File: config.mk
export PLATFORM = ihp-sg13g2
export DESIGN_NAME = dma_addr_gen_flat
export DESIGN_NICKNAME = d
export VERILOG_FILES = /design/src/rtl/dma_pkg.sv /design/src/rtl/dma_addr_gen_if.sv /design/src/rtl/dma_beat_counter.sv /design/src/rtl/dma_addr_gen.sv /design/src/flat_wrapper.sv
export SDC_FILE = /design/constraint.sdc
export NUM_CORES = 1
export LEC_CHECK = 0
export BUFFER_PORTS_ARGS = -buffer_cell sg13g2_buf_4
export CORE_MARGIN = 20
export CORE_UTILIZATION = 50
export DETAILED_ROUTE_END_ITERATION = 10
export PLACE_DENSITY = 0.74
export SYNTH_ARGS = -nofsm -noshare
export SYNTH_HDL_FRONTEND = slang
export SYNTH_SLANG_ARGS = --single-unit
File: constraint.sdc
create_clock -name clk -period 3.7 [get_ports clk]
set_input_delay 0.185 -clock clk [delete_from_list [all_inputs] [get_ports clk]]
set_output_delay 0.185 -clock clk [all_outputs]
set_load 0.01 [all_outputs]
File: src/rtl/dma_pkg.sv
// ---------------------------------------------------------------------------
// dma_pkg
// Shared definitions for the DMA address generator slice.
//   state_t      : generator FSM states (IDLE / RUN / DONE)
//   DIR_RD/DIR_WR: command direction codes (read drives act1, write drives act2)
//   *_DEF        : default address width, beat-count width and stride
//   dir_legal()  : true for the two legal direction codes
// ---------------------------------------------------------------------------
package dma_pkg;

    localparam int ADDR_W_DEF = 64;
    localparam int LEN_W_DEF  = 16;
    localparam int STRIDE_DEF = 8;

    typedef enum logic [1:0] {
        IDLE = 2'd0,
        RUN  = 2'd1,
        DONE = 2'd2
    } state_t;

    localparam logic [1:0] DIR_RD = 2'b01;
    localparam logic [1:0] DIR_WR = 2'b10;

    function automatic logic dir_legal(input logic [1:0] dir);
        return (dir == DIR_RD) || (dir == DIR_WR);
    endfunction

endpackage

File: src/rtl/dma_addr_gen_if.sv
// ---------------------------------------------------------------------------
// dma_addr_gen_if
// Command channel and beat bus of the DMA address generator.
//   cmd_valid/cmd_ready : command handshake. A command transfers on a rising
//                         edge where both are high; the source holds
//                         cmd_addr/cmd_len/cmd_dir stable while cmd_valid is
//                         high and cmd_ready is low.
//   cmd_addr/len/dir    : start address, beat count, direction code
//   stall               : downstream backpressure, freezes beat issue
//   valid_out, end_out, act1_out, act2_out, addr_com : registered beat bus
// Modports:
//   master : command source / beat consumer
//   slave  : the address generator
// ---------------------------------------------------------------------------
interface dma_addr_gen_if #(
    parameter int ADDR_W = 64,
    parameter int LEN_W  = 16
);
    logic              cmd_valid;
    logic              cmd_ready;
    logic [ADDR_W-1:0] cmd_addr;
    logic [LEN_W-1:0]  cmd_len;
    logic [1:0]        cmd_dir;
    logic              stall;
    logic              valid_out;
    logic              end_out;
    logic              act1_out;
    logic              act2_out;
    logic [ADDR_W-1:0] addr_com;

    modport master (
        output cmd_valid, cmd_addr, cmd_len, cmd_dir, stall,
        input  cmd_ready, valid_out, end_out, act1_out, act2_out, addr_com
    );

    modport slave (
        input  cmd_valid, cmd_addr, cmd_len, cmd_dir, stall,
        output cmd_ready, valid_out, end_out, act1_out, act2_out, addr_com
    );
endinterface

File: src/rtl/dma_beat_counter.sv
// ---------------------------------------------------------------------------
// dma_beat_counter
// Loadable down-counter of remaining beats.
//   clk, reset : clock, asynchronous active-high reset (clears the count)
//   load       : load load_val (has priority over en)
//   load_val   : beat count of the accepted command
//   en         : one beat issued this edge (already stall-gated by caller)
//   last       : remaining count is exactly one, i.e. next beat is the end
// ---------------------------------------------------------------------------
module dma_beat_counter #(
    parameter int LEN_W = 16
) (
    input  logic             clk,
    input  logic             reset,
    input  logic             load,
    input  logic [LEN_W-1:0] load_val,
    input  logic             en,
    output logic             last
);
    logic [LEN_W-1:0] count;

    always_ff @(posedge clk or posedge reset) begin
        if (reset) begin
            count <= '0;
        end else if (load) begin
            count <= load_val;
        end else if (en && (count != '0)) begin
            count <= count - LEN_W'(1);
        end
    end

    assign last = (count == LEN_W'(1));
endmodule

File: src/rtl/dma_addr_gen.sv
// ---------------------------------------------------------------------------
// dma_addr_gen
// Expands one transfer command into a registered per-beat address stream.
// Ports:
//   clk, reset : clock, asynchronous active-high reset
//   bus        : command channel + beat bus (slave side of dma_addr_gen_if)
//   abort      : synchronous cancel, honoured only in RUN
//   busy       : transfer in progress (registered)
//   err        : one-cycle pulse after an illegal command is accepted
//   state_dbg  : current FSM state
// Every output is a register; the always_comb computes the next value of
// each one and the always_ff loads them all on the same edge.
// ---------------------------------------------------------------------------
module dma_addr_gen
    import dma_pkg::*;
#(
    parameter int ADDR_W = ADDR_W_DEF,
    parameter int LEN_W  = LEN_W_DEF,
    parameter int STRIDE = STRIDE_DEF
) (
    input  logic         clk,
    input  logic         reset,
    dma_addr_gen_if.slave bus,
    input  logic         abort,
    output logic         busy,
    output logic         err,
    output state_t       state_dbg
);
    state_t            state, state_n;
    logic              cmd_ready_r, cmd_ready_n;
    logic              valid_r, valid_n;
    logic              end_r, end_n;
    logic              act1_r, act1_n;
    logic              act2_r, act2_n;
    logic [ADDR_W-1:0] addr_com_r, addr_com_n;
    logic [ADDR_W-1:0] addr_r, addr_n;
    logic [1:0]        dir_r, dir_n;
    logic              busy_r, busy_n;
    logic              err_n, err_r;
    logic              cnt_load, cnt_en, cnt_last;
    logic              accept, cmd_legal;

    dma_beat_counter #(.LEN_W(LEN_W)) u_cnt (
        .clk      (clk),
        .reset    (reset),
        .load     (cnt_load),
        .load_val (bus.cmd_len),
        .en       (cnt_en),
        .last     (cnt_last)
    );

    assign accept    = bus.cmd_valid && cmd_ready_r;
    assign cmd_legal = (bus.cmd_len != '0) && dir_legal(bus.cmd_dir);

    always_comb begin
        state_n     = state;
        cmd_ready_n = cmd_ready_r;
        valid_n     = 1'b0;
        end_n       = 1'b0;
        act1_n      = act1_r;
        act2_n      = act2_r;
        addr_com_n  = addr_com_r;
        addr_n      = addr_r;
        dir_n       = dir_r;
        busy_n      = busy_r;
        err_n       = 1'b0;
        cnt_load    = 1'b0;
        cnt_en      = 1'b0;

        case (state)
            IDLE: begin
                // cmd_ready rises one cycle after entering IDLE from DONE,
                // which places it two cycles after the end beat.
                cmd_ready_n = 1'b1;
                act1_n      = 1'b0;
                act2_n      = 1'b0;
                busy_n      = 1'b0;
                if (accept) begin
                    if (cmd_legal) begin
                        state_n     = RUN;
                        cmd_ready_n = 1'b0;
                        busy_n      = 1'b1;
                        addr_n      = bus.cmd_addr;
                        dir_n       = bus.cmd_dir;
                        cnt_load    = 1'b1;
                    end else begin
                        err_n = 1'b1;
                    end
                end
            end

            RUN: begin
                if (abort) begin
                    // Abort wins over stall and over the final beat.
                    state_n     = IDLE;
                    cmd_ready_n = 1'b1;
                    act1_n      = 1'b0;
                    act2_n      = 1'b0;
                    addr_com_n  = '0;
                    busy_n      = 1'b0;
                end else if (!bus.stall) begin
                    valid_n    = 1'b1;
                    addr_com_n = addr_r;
                    act1_n     = (dir_r == DIR_RD);
                    act2_n     = (dir_r == DIR_WR);
                    addr_n     = addr_r + ADDR_W'(STRIDE);
                    cnt_en     = 1'b1;
                    if (cnt_last) begin
                        end_n   = 1'b1;
                        state_n = DONE;
                    end
                end
                // Stalled: valid/end drop by default, everything else holds.
            end

            DONE: begin
                state_n    = IDLE;
                act1_n     = 1'b0;
                act2_n     = 1'b0;
                addr_com_n = '0;
                busy_n     = 1'b0;
            end

            default: begin
                state_n     = IDLE;
                cmd_ready_n = 1'b1;
                act1_n      = 1'b0;
                act2_n      = 1'b0;
                addr_com_n  = '0;
                busy_n      = 1'b0;
            end
        endcase
    end

    always_ff @(posedge clk or posedge reset) begin
        if (reset) begin
            state       <= IDLE;
            cmd_ready_r <= 1'b1;
            valid_r     <= 1'b0;
            end_r       <= 1'b0;
            act1_r      <= 1'b0;
            act2_r      <= 1'b0;
            addr_com_r  <= '0;
            addr_r      <= '0;
            dir_r       <= 2'b00;
            busy_r      <= 1'b0;
            err_r       <= 1'b0;
        end else begin
            state       <= state_n;
            cmd_ready_r <= cmd_ready_n;
            valid_r     <= valid_n;
            end_r       <= end_n;
            act1_r      <= act1_n;
            act2_r      <= act2_n;
            addr_com_r  <= addr_com_n;
            addr_r      <= addr_n;
            dir_r       <= dir_n;
            busy_r      <= busy_n;
            err_r       <= err_n;
        end
    end

    assign bus.cmd_ready = cmd_ready_r;
    assign bus.valid_out = valid_r;
    assign bus.end_out   = end_r;
    assign bus.act1_out  = act1_r;
    assign bus.act2_out  = act2_r;
    assign bus.addr_com  = addr_com_r;
    assign busy          = busy_r;
    assign err           = err_r;
    assign state_dbg     = state;
endmodule

File: src/flat_wrapper.sv
// flat-port wrapper written by rule: the top's interface ports become plain ports
module dma_addr_gen_flat import dma_pkg::*;
#(
    parameter int ADDR_W = ADDR_W_DEF,
    parameter int LEN_W  = LEN_W_DEF,
    parameter int STRIDE = STRIDE_DEF
)
  (clk, reset, abort, busy, err, state_dbg, bus_cmd_valid, bus_cmd_addr, bus_cmd_len, bus_cmd_dir, bus_stall, bus_cmd_ready, bus_valid_out, bus_end_out, bus_act1_out, bus_act2_out, bus_addr_com);
  dma_addr_gen_if #(.ADDR_W(ADDR_W), .LEN_W(LEN_W)) bus_i ();
  input  logic clk;
  input  logic reset;
  input  logic abort;
  output logic busy;
  output logic err;
  output state_t state_dbg;
  input wire logic [$bits(bus_i.cmd_valid)-1:0] bus_cmd_valid;
  input wire logic [$bits(bus_i.cmd_addr)-1:0] bus_cmd_addr;
  input wire logic [$bits(bus_i.cmd_len)-1:0] bus_cmd_len;
  input wire logic [$bits(bus_i.cmd_dir)-1:0] bus_cmd_dir;
  input wire logic [$bits(bus_i.stall)-1:0] bus_stall;
  output wire logic [$bits(bus_i.cmd_ready)-1:0] bus_cmd_ready;
  output wire logic [$bits(bus_i.valid_out)-1:0] bus_valid_out;
  output wire logic [$bits(bus_i.end_out)-1:0] bus_end_out;
  output wire logic [$bits(bus_i.act1_out)-1:0] bus_act1_out;
  output wire logic [$bits(bus_i.act2_out)-1:0] bus_act2_out;
  output wire logic [$bits(bus_i.addr_com)-1:0] bus_addr_com;
  assign bus_i.cmd_valid = bus_cmd_valid;
  assign bus_i.cmd_addr = bus_cmd_addr;
  assign bus_i.cmd_len = bus_cmd_len;
  assign bus_i.cmd_dir = bus_cmd_dir;
  assign bus_i.stall = bus_stall;
  assign bus_cmd_ready = bus_i.cmd_ready;
  assign bus_valid_out = bus_i.valid_out;
  assign bus_end_out = bus_i.end_out;
  assign bus_act1_out = bus_i.act1_out;
  assign bus_act2_out = bus_i.act2_out;
  assign bus_addr_com = bus_i.addr_com;
  dma_addr_gen #(.ADDR_W(ADDR_W), .LEN_W(LEN_W), .STRIDE(STRIDE)) u_core (.clk(clk), .reset(reset), .bus(bus_i), .abort(abort), .busy(busy), .err(err), .state_dbg(state_dbg));
endmodule
# After elaboration in Yosys (flattened, before gate mapping)
# Index checks and enable logic that the tools add are counted.
# word_totals
input_bits,87
regBits,155
word_cells,84
output_inout_bits,73
# op_classes
reduce_logical,14
addsub,2
mux,40
eq_ne,14
bitwise_logic,2
# ops
operator,n
2-to-1 mux 64 bit,6
case mux 64 bit (2 select lines),2
"adder 64 x 4 -> 64 bit, second input constant",1
2-to-1 mux 16 bit,2
nonzero test 16 bit,2
2-to-1 mux 1 bit,22
"== test 16 x 1 -> 1 bit, second input constant",1
"subtractor 16 x 1 -> 16 bit, second input constant",1
2-to-1 mux 2 bit,5
"== test 2 x 1 -> 1 bit, second input constant",3
"== test 2 bit, second input constant",3
"inequality test 2 bit, second input constant",3
AND reduction 5 bit,1
"inequality test 2 x 1 -> 1 bit, second input constant",2
case mux 2 bit (2 select lines),1
AND reduction 2 bit,2
AND reduction 4 bit,1
nonzero test 2 bit,2
logical AND 1 bit,3
"inequality test 3 x 2 -> 1 bit, second input constant",1
"inequality test 3 bit, second input constant",1
case mux 1 bit (3 select lines),1
AND reduction 3 bit,1
logical NOT 2 bit,1
3 further kinds,4

# Longest topological paths before layout
# Gate-level depths: netlist of the first run.
# depth
depth_word,7
depth_mapped,10
ltp_nobuf,7

# By module
# A second synthesis of the first run with hierarchy kept.
# hier_totals
hier_cells,881
area_unflattened_um2,14330.7
# by_module_without_submodules
mod,cells_per_inst,n_inst,seq_area_each_um2,area_each_um2
dma_addr_gen,777,1,6809.4,12634.3
dma_beat_counter,104,1,783.8,1696.3

# Worst setup path before layout of the first run
# No wires, ideal clock.
# synth_path
path_type,reg-to-reg
startpoint,register u_core.addr_r[3]
endpoint,register u_core.addr_r[54]
setup_time_ns,0.138
required_time_ns,3.562
path_buffers,3
synth_period_minus_slack_ns,1.444
arrival_ns,1.306
path_slack_ns,2.256
stages_incl_launch_ff,10
path_cell_list,dfrbpq_1 -> buf_8 -> nand4_1 -> buf_4 -> nor3_2 -> and4_1 -> buf_8 -> and4_2 -> nand3_1 -> a221oi_1
# synth_between
elab_chain_len,4
# synth_lines
element,line,text
start: declaration,dma_addr_gen.sv:36,"logic [ADDR_W-1:0] addr_r, addr_n;"
start signal: assignment,dma_addr_gen.sv:156,addr_r <= addr_n;
adder 64 x 4 -> 64 bit,dma_addr_gen.sv:106,addr_n = addr_r + ADDR_W'(STRIDE);
2-to-1 mux 64 bit,dma_addr_gen.sv:101,end else if (!bus.stall) begin
2-to-1 mux 64 bit,dma_addr_gen.sv:93,if (abort) begin
case mux 64 bit (2 select lines),dma_addr_gen.sv:70,case (state)
# No other way between the ends. The select of a mux whose other input is x is not followed.
# A chain may end at the register's enable or synchronous reset.

# Final worst setup path of the first run
# layout_path
startpoint,input port bus_cmd_dir[1]
endpoint,register u_core.addr_r[5]
# layout_between
elab_chain_len,5
elab_cells_between_ends,6
cone_classes,3 x eq/ne; 3 x reduce/logical
# layout_lines
element,line,text
start: declaration,flat_wrapper.sv:19,input wire logic [$bits(bus_i.cmd_dir)-1:0] bus_cmd_dir;
== test 2 x 1 -> 1 bit or == test 2 bit (tied branches),dma_pkg.sv:25,return (dir == DIR_RD) || (dir == DIR_WR);
logical OR 1 bit *,dma_pkg.sv:25,
logical AND 1 bit *,dma_addr_gen.sv:53,assign cmd_legal = (bus.cmd_len != '0) && dir_legal(bus.cmd_dir);
inequality test 2 x 1 -> 1 bit (no source line) *,-,
AND reduction 5 bit (no source line) *,-,
# Every way passes the cells marked *; elsewhere a longest branch is shown, timed or not.

==> reports/results.ini, run 1 <==
[worst_setup_path]
r2r_cells=7
cp_data_required_time_ns=3.94
start_kind=primary input
endpoint_kind=register
path_class=primary input to register
cp.arrival_ns=2.27
cp_max_fo=8

[power_and_ir_drop]
p_sw_w=0.001629
peakVddDrop_v=0.004356
seqPwrFrac_pct=53.4
power_density_mw_per_mm2=352.6
p_leak_nw=756.6
power_switching_share_pct=24.58
internal_power_w=0.004998
clkPwrFrac_pct=28.0
power_frac_comb_pct=18.6

[sta]
min_period_ns=2.021
final.period_utilization_pct=54.63
hold_viol=0
worstMarginPinSlew_ns=0.5138
fanout_violations=1
relSlewSlack_pct=79.51
maxSlewViolCount=0
finClkSkew_ns=0.005002
max_freq_mhz=494.7
rsz0062_at_grt=no
worst_slack_ns=1.679
setup-tns-final_ns=0
setup_violations=0

[yosys]
muxShareOfSynthArea_pct=1.124
syn_inst=911
syn-num-nets=998
ys_warn_count=1
synth-seq-cells=155
synth_cell_types=37
syn_area_sq_mm=0.01469
avgSynthCellArea_sq_um=16.13
synth_simple_gate_area_share_pct=18.79
seq_area_frac_synth_pct=51.70
synth_xor_area_share_pct=0.7906
synth_comb_area_leader=simple AND/OR/NAND/NOR gates
synth_compound_area_share_pct=18.26

[drt]
highest_layer=Metal5
drtAntennaViolNets=0
wire_per_inst_um=29.10
wl_metal4_um=812
drt_iter0_markers=579
routed_wl_um=34040
metal3RoutedLength_um=15070
drtPass1Iterations=5
viasPerCell=6.443
wirelength_metal2_um=18130
drc=0
vias=7538

[clocking]
holdBufCountCts=21
cts_buffers=49
cts_setup_buffers=0
postCtsResizedCells=0
clock-root-buffer=buf_8
clk_pin_slew_worst_paths_ns=0.03
cts_max_level=5
clk_latency_ns=0.37
cts_sinks=155
clk_path_buf_depth=3
cts_tree=built

[hold_path]
hold_path.class=primary input to register
min_path_cells=3

[finish]
diodes=0
drive_gt1_share_pct=19.06
fin_area_sq_mm=0.01880
utilization_pct=66.13
area_growth_syn_to_layout_pct=27.94
mostFrequentLayoutCell=buf_4
layout_common_cells=buf_4, dfrbpq_1, inv_1, o21ai_1, buf_1
nets=1254

[place]
dp_hpwl_um=26130
place_area_sq_mm=0.01692
place.gp.congestion=0.5425
io_buffers=159
post-place-ws_ns=1.723

[floorplan]
chipWidth_um=211.4
core_area_sq_mm=0.02842
io_pins=160
core.rowCount=44
start_util_pct=51.69
chipHeight_um=211.4
dieArea_sq_mm=0.04469
tap_cells=0

[run]
maxCapViolCount=0

[global_routing]
grt_pass1_vias=7528
overflow=0
grt_max_degree=17
grt_pass1_wl_um=52210
antenna_found_initial=0
grt_usage_pct=10.06

[status]
status=finished, violations left
violations=max-fanout violations

==> layout make-up <==
type                       instances  area (sq um)
clock inverter                     5         27.22
inverter                         107         582.4
timing repair buffer             278          3362
multi-input combinational        576          5726
sequential                       155          7593
fill                            1341          9625
clock buffer                      49          1504
==> path summary, 6_finish.rpt <==
check	startpoint	end	slack, ns
setup / recovery	bus_cmd_dir[1]	u_core.addr_r[5]$_DFFE_PP0P_	1.68
hold / removal	abort	u_core.addr_r[19]$_DFFE_PP0P_	0.03
setup reg to reg	u_core.addr_r[3]$_DFFE_PP0P_	u_core.addr_r[54]$_DFFE_PP0P_	1.72
hold reg to reg	u_core.bus.addr_com[52]$_DFFE_PP0P_	u_core.bus.addr_com[52]$_DFFE_PP0P_	0.30
max in group asynchronous	reset	u_core.bus.addr_com[13]$_DFFE_PP0P_	2.52
min in group asynchronous	reset	u_core.addr_r[25]$_DFFE_PP0P_	0.33
==> power by group through the flow <==
stage / clock network, W / logic, W / registers (W)
after floorplan: 0 / 0.000755 / 0.00344
after global placement: 0 / 0.00119 / 0.00354
after detailed placement: 0 / 0.00121 / 0.00355
after CTS: 0.00186 / 0.00124 / 0.00353
after global routing: 0.00195 / 0.00137 / 0.00360
final: 0.00186 / 0.00123 / 0.00354
==> Yosys cell counts, drive strengths merged <==
| cell | count | area share (%) |
|---|---|---|
| a21oi | 48 | 3.0 |
| nand3b | 1 | 0.086 |
| a221oi | 7 | 0.69 |
| buf | 73 | 5.4 |
| nand3 | 34 | 2.1 |
| mux2 | 9 | 1.1 |
| nand4 | 33 | 2.4 |
| nor3 | 28 | 1.9 |
| a22oi | 96 | 7.1 |
| or2 | 5 | 0.31 |
| nand2 | 51 | 2.5 |
| xor2 | 3 | 0.30 |
| and2 | 13 | 0.80 |
| nor2 | 59 | 2.9 |
| inv | 107 | 4.0 |
| nor4 | 17 | 1.5 |
| and4 | 16 | 1.6 |
| xnor2 | 5 | 0.49 |
| nand2b | 19 | 1.2 |
| or4 | 3 | 0.30 |
| a21o | 15 | 1.3 |
| dfrbpq | 155 | 52 |
| o21ai | 100 | 6.2 |
| nor2b | 5 | 0.33 |
| and3 | 8 | 0.69 |
| or3 | 1 | 0.099 |
==> cell families after synthesis <==
| family | Yosys count |
|---|---|
| XOR/XNOR | 8 |
| flip-flops | 155 |
| AND/OR/NAND/NOR | 293 |
| multiplexers | 9 |
| AO/OA/AOI/OAI | 266 |
| buffers and inverters | 180 |
==> registers in the layout (all words and copies together) (netlist names) <==
name / cells
u_core.addr_r: 64
u_core.bus.act1_out: 1
u_core.bus.act2_out: 1
u_core.bus.addr_com: 64
u_core.bus.cmd_ready: 1
u_core.bus.end_out: 1
u_core.bus.valid_out: 1
u_core.busy: 1
u_core.dir_r: 2
u_core.err: 1
u_core.state_dbg: 2
u_core.u_cnt.count: 16
==> worst max-delay path: stages <==
cell           delay, ns
dlygate4sd3_1       0.36
buf_4               0.08
xnor2_1             0.14
or4_1               0.23
o21ai_1             0.29
buf_1               0.23
buf_1               0.18
buf_1               0.18
buf_1               0.19
a21oi_1             0.11
a21oi_1             0.07
==> through the flow <==
stage	total power (W)	std cells	hold WS, ns
floorplan	0.004194	911	0.2664
global placement	0.004727	1095	0.2898
detailed placement	0.004759	1095	0.2913
CTS	0.006634	1170	0.01095
global route	0.006921	1170	0.01206
finish	0.006627	1170	0.03151
==> per-layer routing <==
| layer | GRT usage [%] | vias to the layer above |
|---|---|---|
| Metal4 | 0 | 2 |
| Metal3 | 15.83 | 159 |
| Metal2 | 25.47 | 3520 |
| Metal1 | - | 3857 |
| Metal5 | 0 | - |
Note: power is estimated with default switching activity, not from simulation.
==> inputs of run 2 (changes only) <==
--- a/config.mk
+++ b/config.mk
@@ -9,7 +9,7 @@
 export CORE_MARGIN = 20
 export CORE_UTILIZATION = 50
 export DETAILED_ROUTE_END_ITERATION = 10
-export PLACE_DENSITY = 0.74
+export PLACE_DENSITY = 0.77
 export SYNTH_ARGS = -nofsm -noshare
 export SYNTH_HDL_FRONTEND = slang
 export SYNTH_SLANG_ARGS = --single-unit
==> constraint.sdc (replaced) <==
create_clock -name clk -period 1.6 [get_ports clk]
set_input_delay 0.08 -clock clk [delete_from_list [all_inputs] [get_ports clk]]
set_output_delay 0.08 -clock clk [all_outputs]
set_load 0.01 [all_outputs]
==> reports/results.ini, run 2 (synthesis results as in run 1) <==
[finish]
layout_common_cells=buf_4, dfrbpq_1, buf_1, inv_1, o21ai_1
fin_cells=1304
mostFrequentLayoutCell=buf_4
diodes=0
fin_area_sq_mm=0.02047
nets=1388
utilization_pct=72.02
area_growth_syn_to_layout_pct=39.34
drive_gt1_share_pct=19.71

[sta]
worstMarginPinSlew_ns=0.3288
max_freq_mhz=663.1
maxSlewViolCount=0
hold_viol=0
min_period_ns=1.508
relSlewSlack_pct=86.89
finClkSkew_ns=0.005843
fanout_violations=1
setup_violations=0
final.period_utilization_pct=94.25

[global_routing]
grt_usage_pct=11.26
grt_pass1_vias=8159
overflow=0
grt_pass1_wl_um=58190
antenna_found_initial=0
grt_max_degree=17

[clocking]
clk_pin_slew_worst_paths_ns=0.03
cts_tree=built
clk_latency_ns=0.37
cts_buffers=49
cts_max_level=5
clk_path_buf_depth=3
cts_sinks=155
clock-root-buffer=buf_8

[drt]
wire_per_inst_um=29.51
vias=8423
drc=0
drtPass1Iterations=5
drt_iter0_markers=584
drtAntennaViolNets=0
viasPerCell=6.459
routed_wl_um=38480

[worst_setup_path]
endpoint_kind=register
start_kind=register
path_class=register to register
cp_max_fo=5
cp_data_required_time_ns=1.84
cp.arrival_ns=1.75

[floorplan]
io_pins=160
core.rowCount=44
chipWidth_um=211.4
core_area_sq_mm=0.02842
tap_cells=0
dieArea_sq_mm=0.04469
chipHeight_um=211.4
start_util_pct=51.69

[power_and_ir_drop]
p_leak_nw=687.7
peakVddDrop_v=0.01233
power_density_mw_per_mm2=773.0

[run]
maxCapViolCount=0

[place]
io_buffers=159
dp_hpwl_um=27800
place_area_sq_mm=0.01746
post-place-cells=1156
place.gp.congestion=0.5402

[status]
status=finished, violations left
violations=max-fanout violations

[hold_path]
hold_path.class=primary input to register

run 2: area by class of cell:
class / count / area, sq um
clock buffer: 49 / 1504
clock inverter: 5 / 27.22
fill: 1212 / 7951
inverter: 107 / 587.9
multi-input combinational: 576 / 5743
sequential: 155 / 7595
timing repair buffer: 412 / 5013
run 2: power breakdown:
part / switching, W / internal, W
Combinational: 0.00185 / 0.00164
Sequential: 0.000811 / 0.00721
Clock: 0.00134 / 0.00297
Total: 0.00400 / 0.0118
run 2: path summary, 6_finish.rpt:
path	cells past startpoint	startpoint	slack [ns]	end
max	7	u_core.addr_r[22]$_DFFE_PP0P_	0.09	u_core.addr_r[50]$_DFFE_PP0P_
min	4	bus_cmd_addr[24]	0.03	u_core.addr_r[24]$_DFFE_PP0P_
max reg2reg	7	u_core.addr_r[22]$_DFFE_PP0P_	0.09	u_core.addr_r[50]$_DFFE_PP0P_
min reg2reg	2	u_core.bus.addr_com[4]$_DFFE_PP0P_	0.30	u_core.bus.addr_com[4]$_DFFE_PP0P_
max in group asynchronous	6	reset	0.67	u_core.bus.addr_com[14]$_DFFE_PP0P_
min in group asynchronous	3	reset	0.32	u_core.addr_r[56]$_DFFE_PP0P_
run 2: metal layers:
metal   track usage [%]  up-vias  wire [um]  part of all wire, %
Metal1                -     4139          -                    -
Metal2            30.19     3904      20680                   54
Metal3            16.19      376      15640                   41
Metal4           0.3266        4       2097                  5.5
Metal5                0        -         49                 0.13
run 2: through the flow:
step / total power [W] / TNS, ns / hold slack (ns) / setup slack (ns)
global placement: 0.01112 / 0 / 0.2438 / 0.08211
CTS: 0.01568 / 0 / 0.01736 / 0.02485
finish: 0.01582 / 0 / 0.02984 / 0.09202
detailed placement: 0.01123 / 0 / 0.2463 / 0.07919
floorplan: 0.009654 / 0 / 0.1614 / 0.1556
global route: 0.01651 / -0.003743 / 0.01908 / -0.003743
run 2: repair_timing:
item	in CTS	in global routing
endpoints found under the setup margin	0	35
gates resized for setup	0	10
setup buffers	0	12
hold buffers	82	0
hold endpoints to repair	86	0
run 2: worst max-delay path: stages, from the launching register on:
cell and delay [ns]:
dfrbpq_1 0.24, nand4_1 0.22, nor4_2 0.19, buf_1 0.16, and4_2 0.25, nand4_1 0.16, o21ai_1 0.08, a221oi_1 0.08
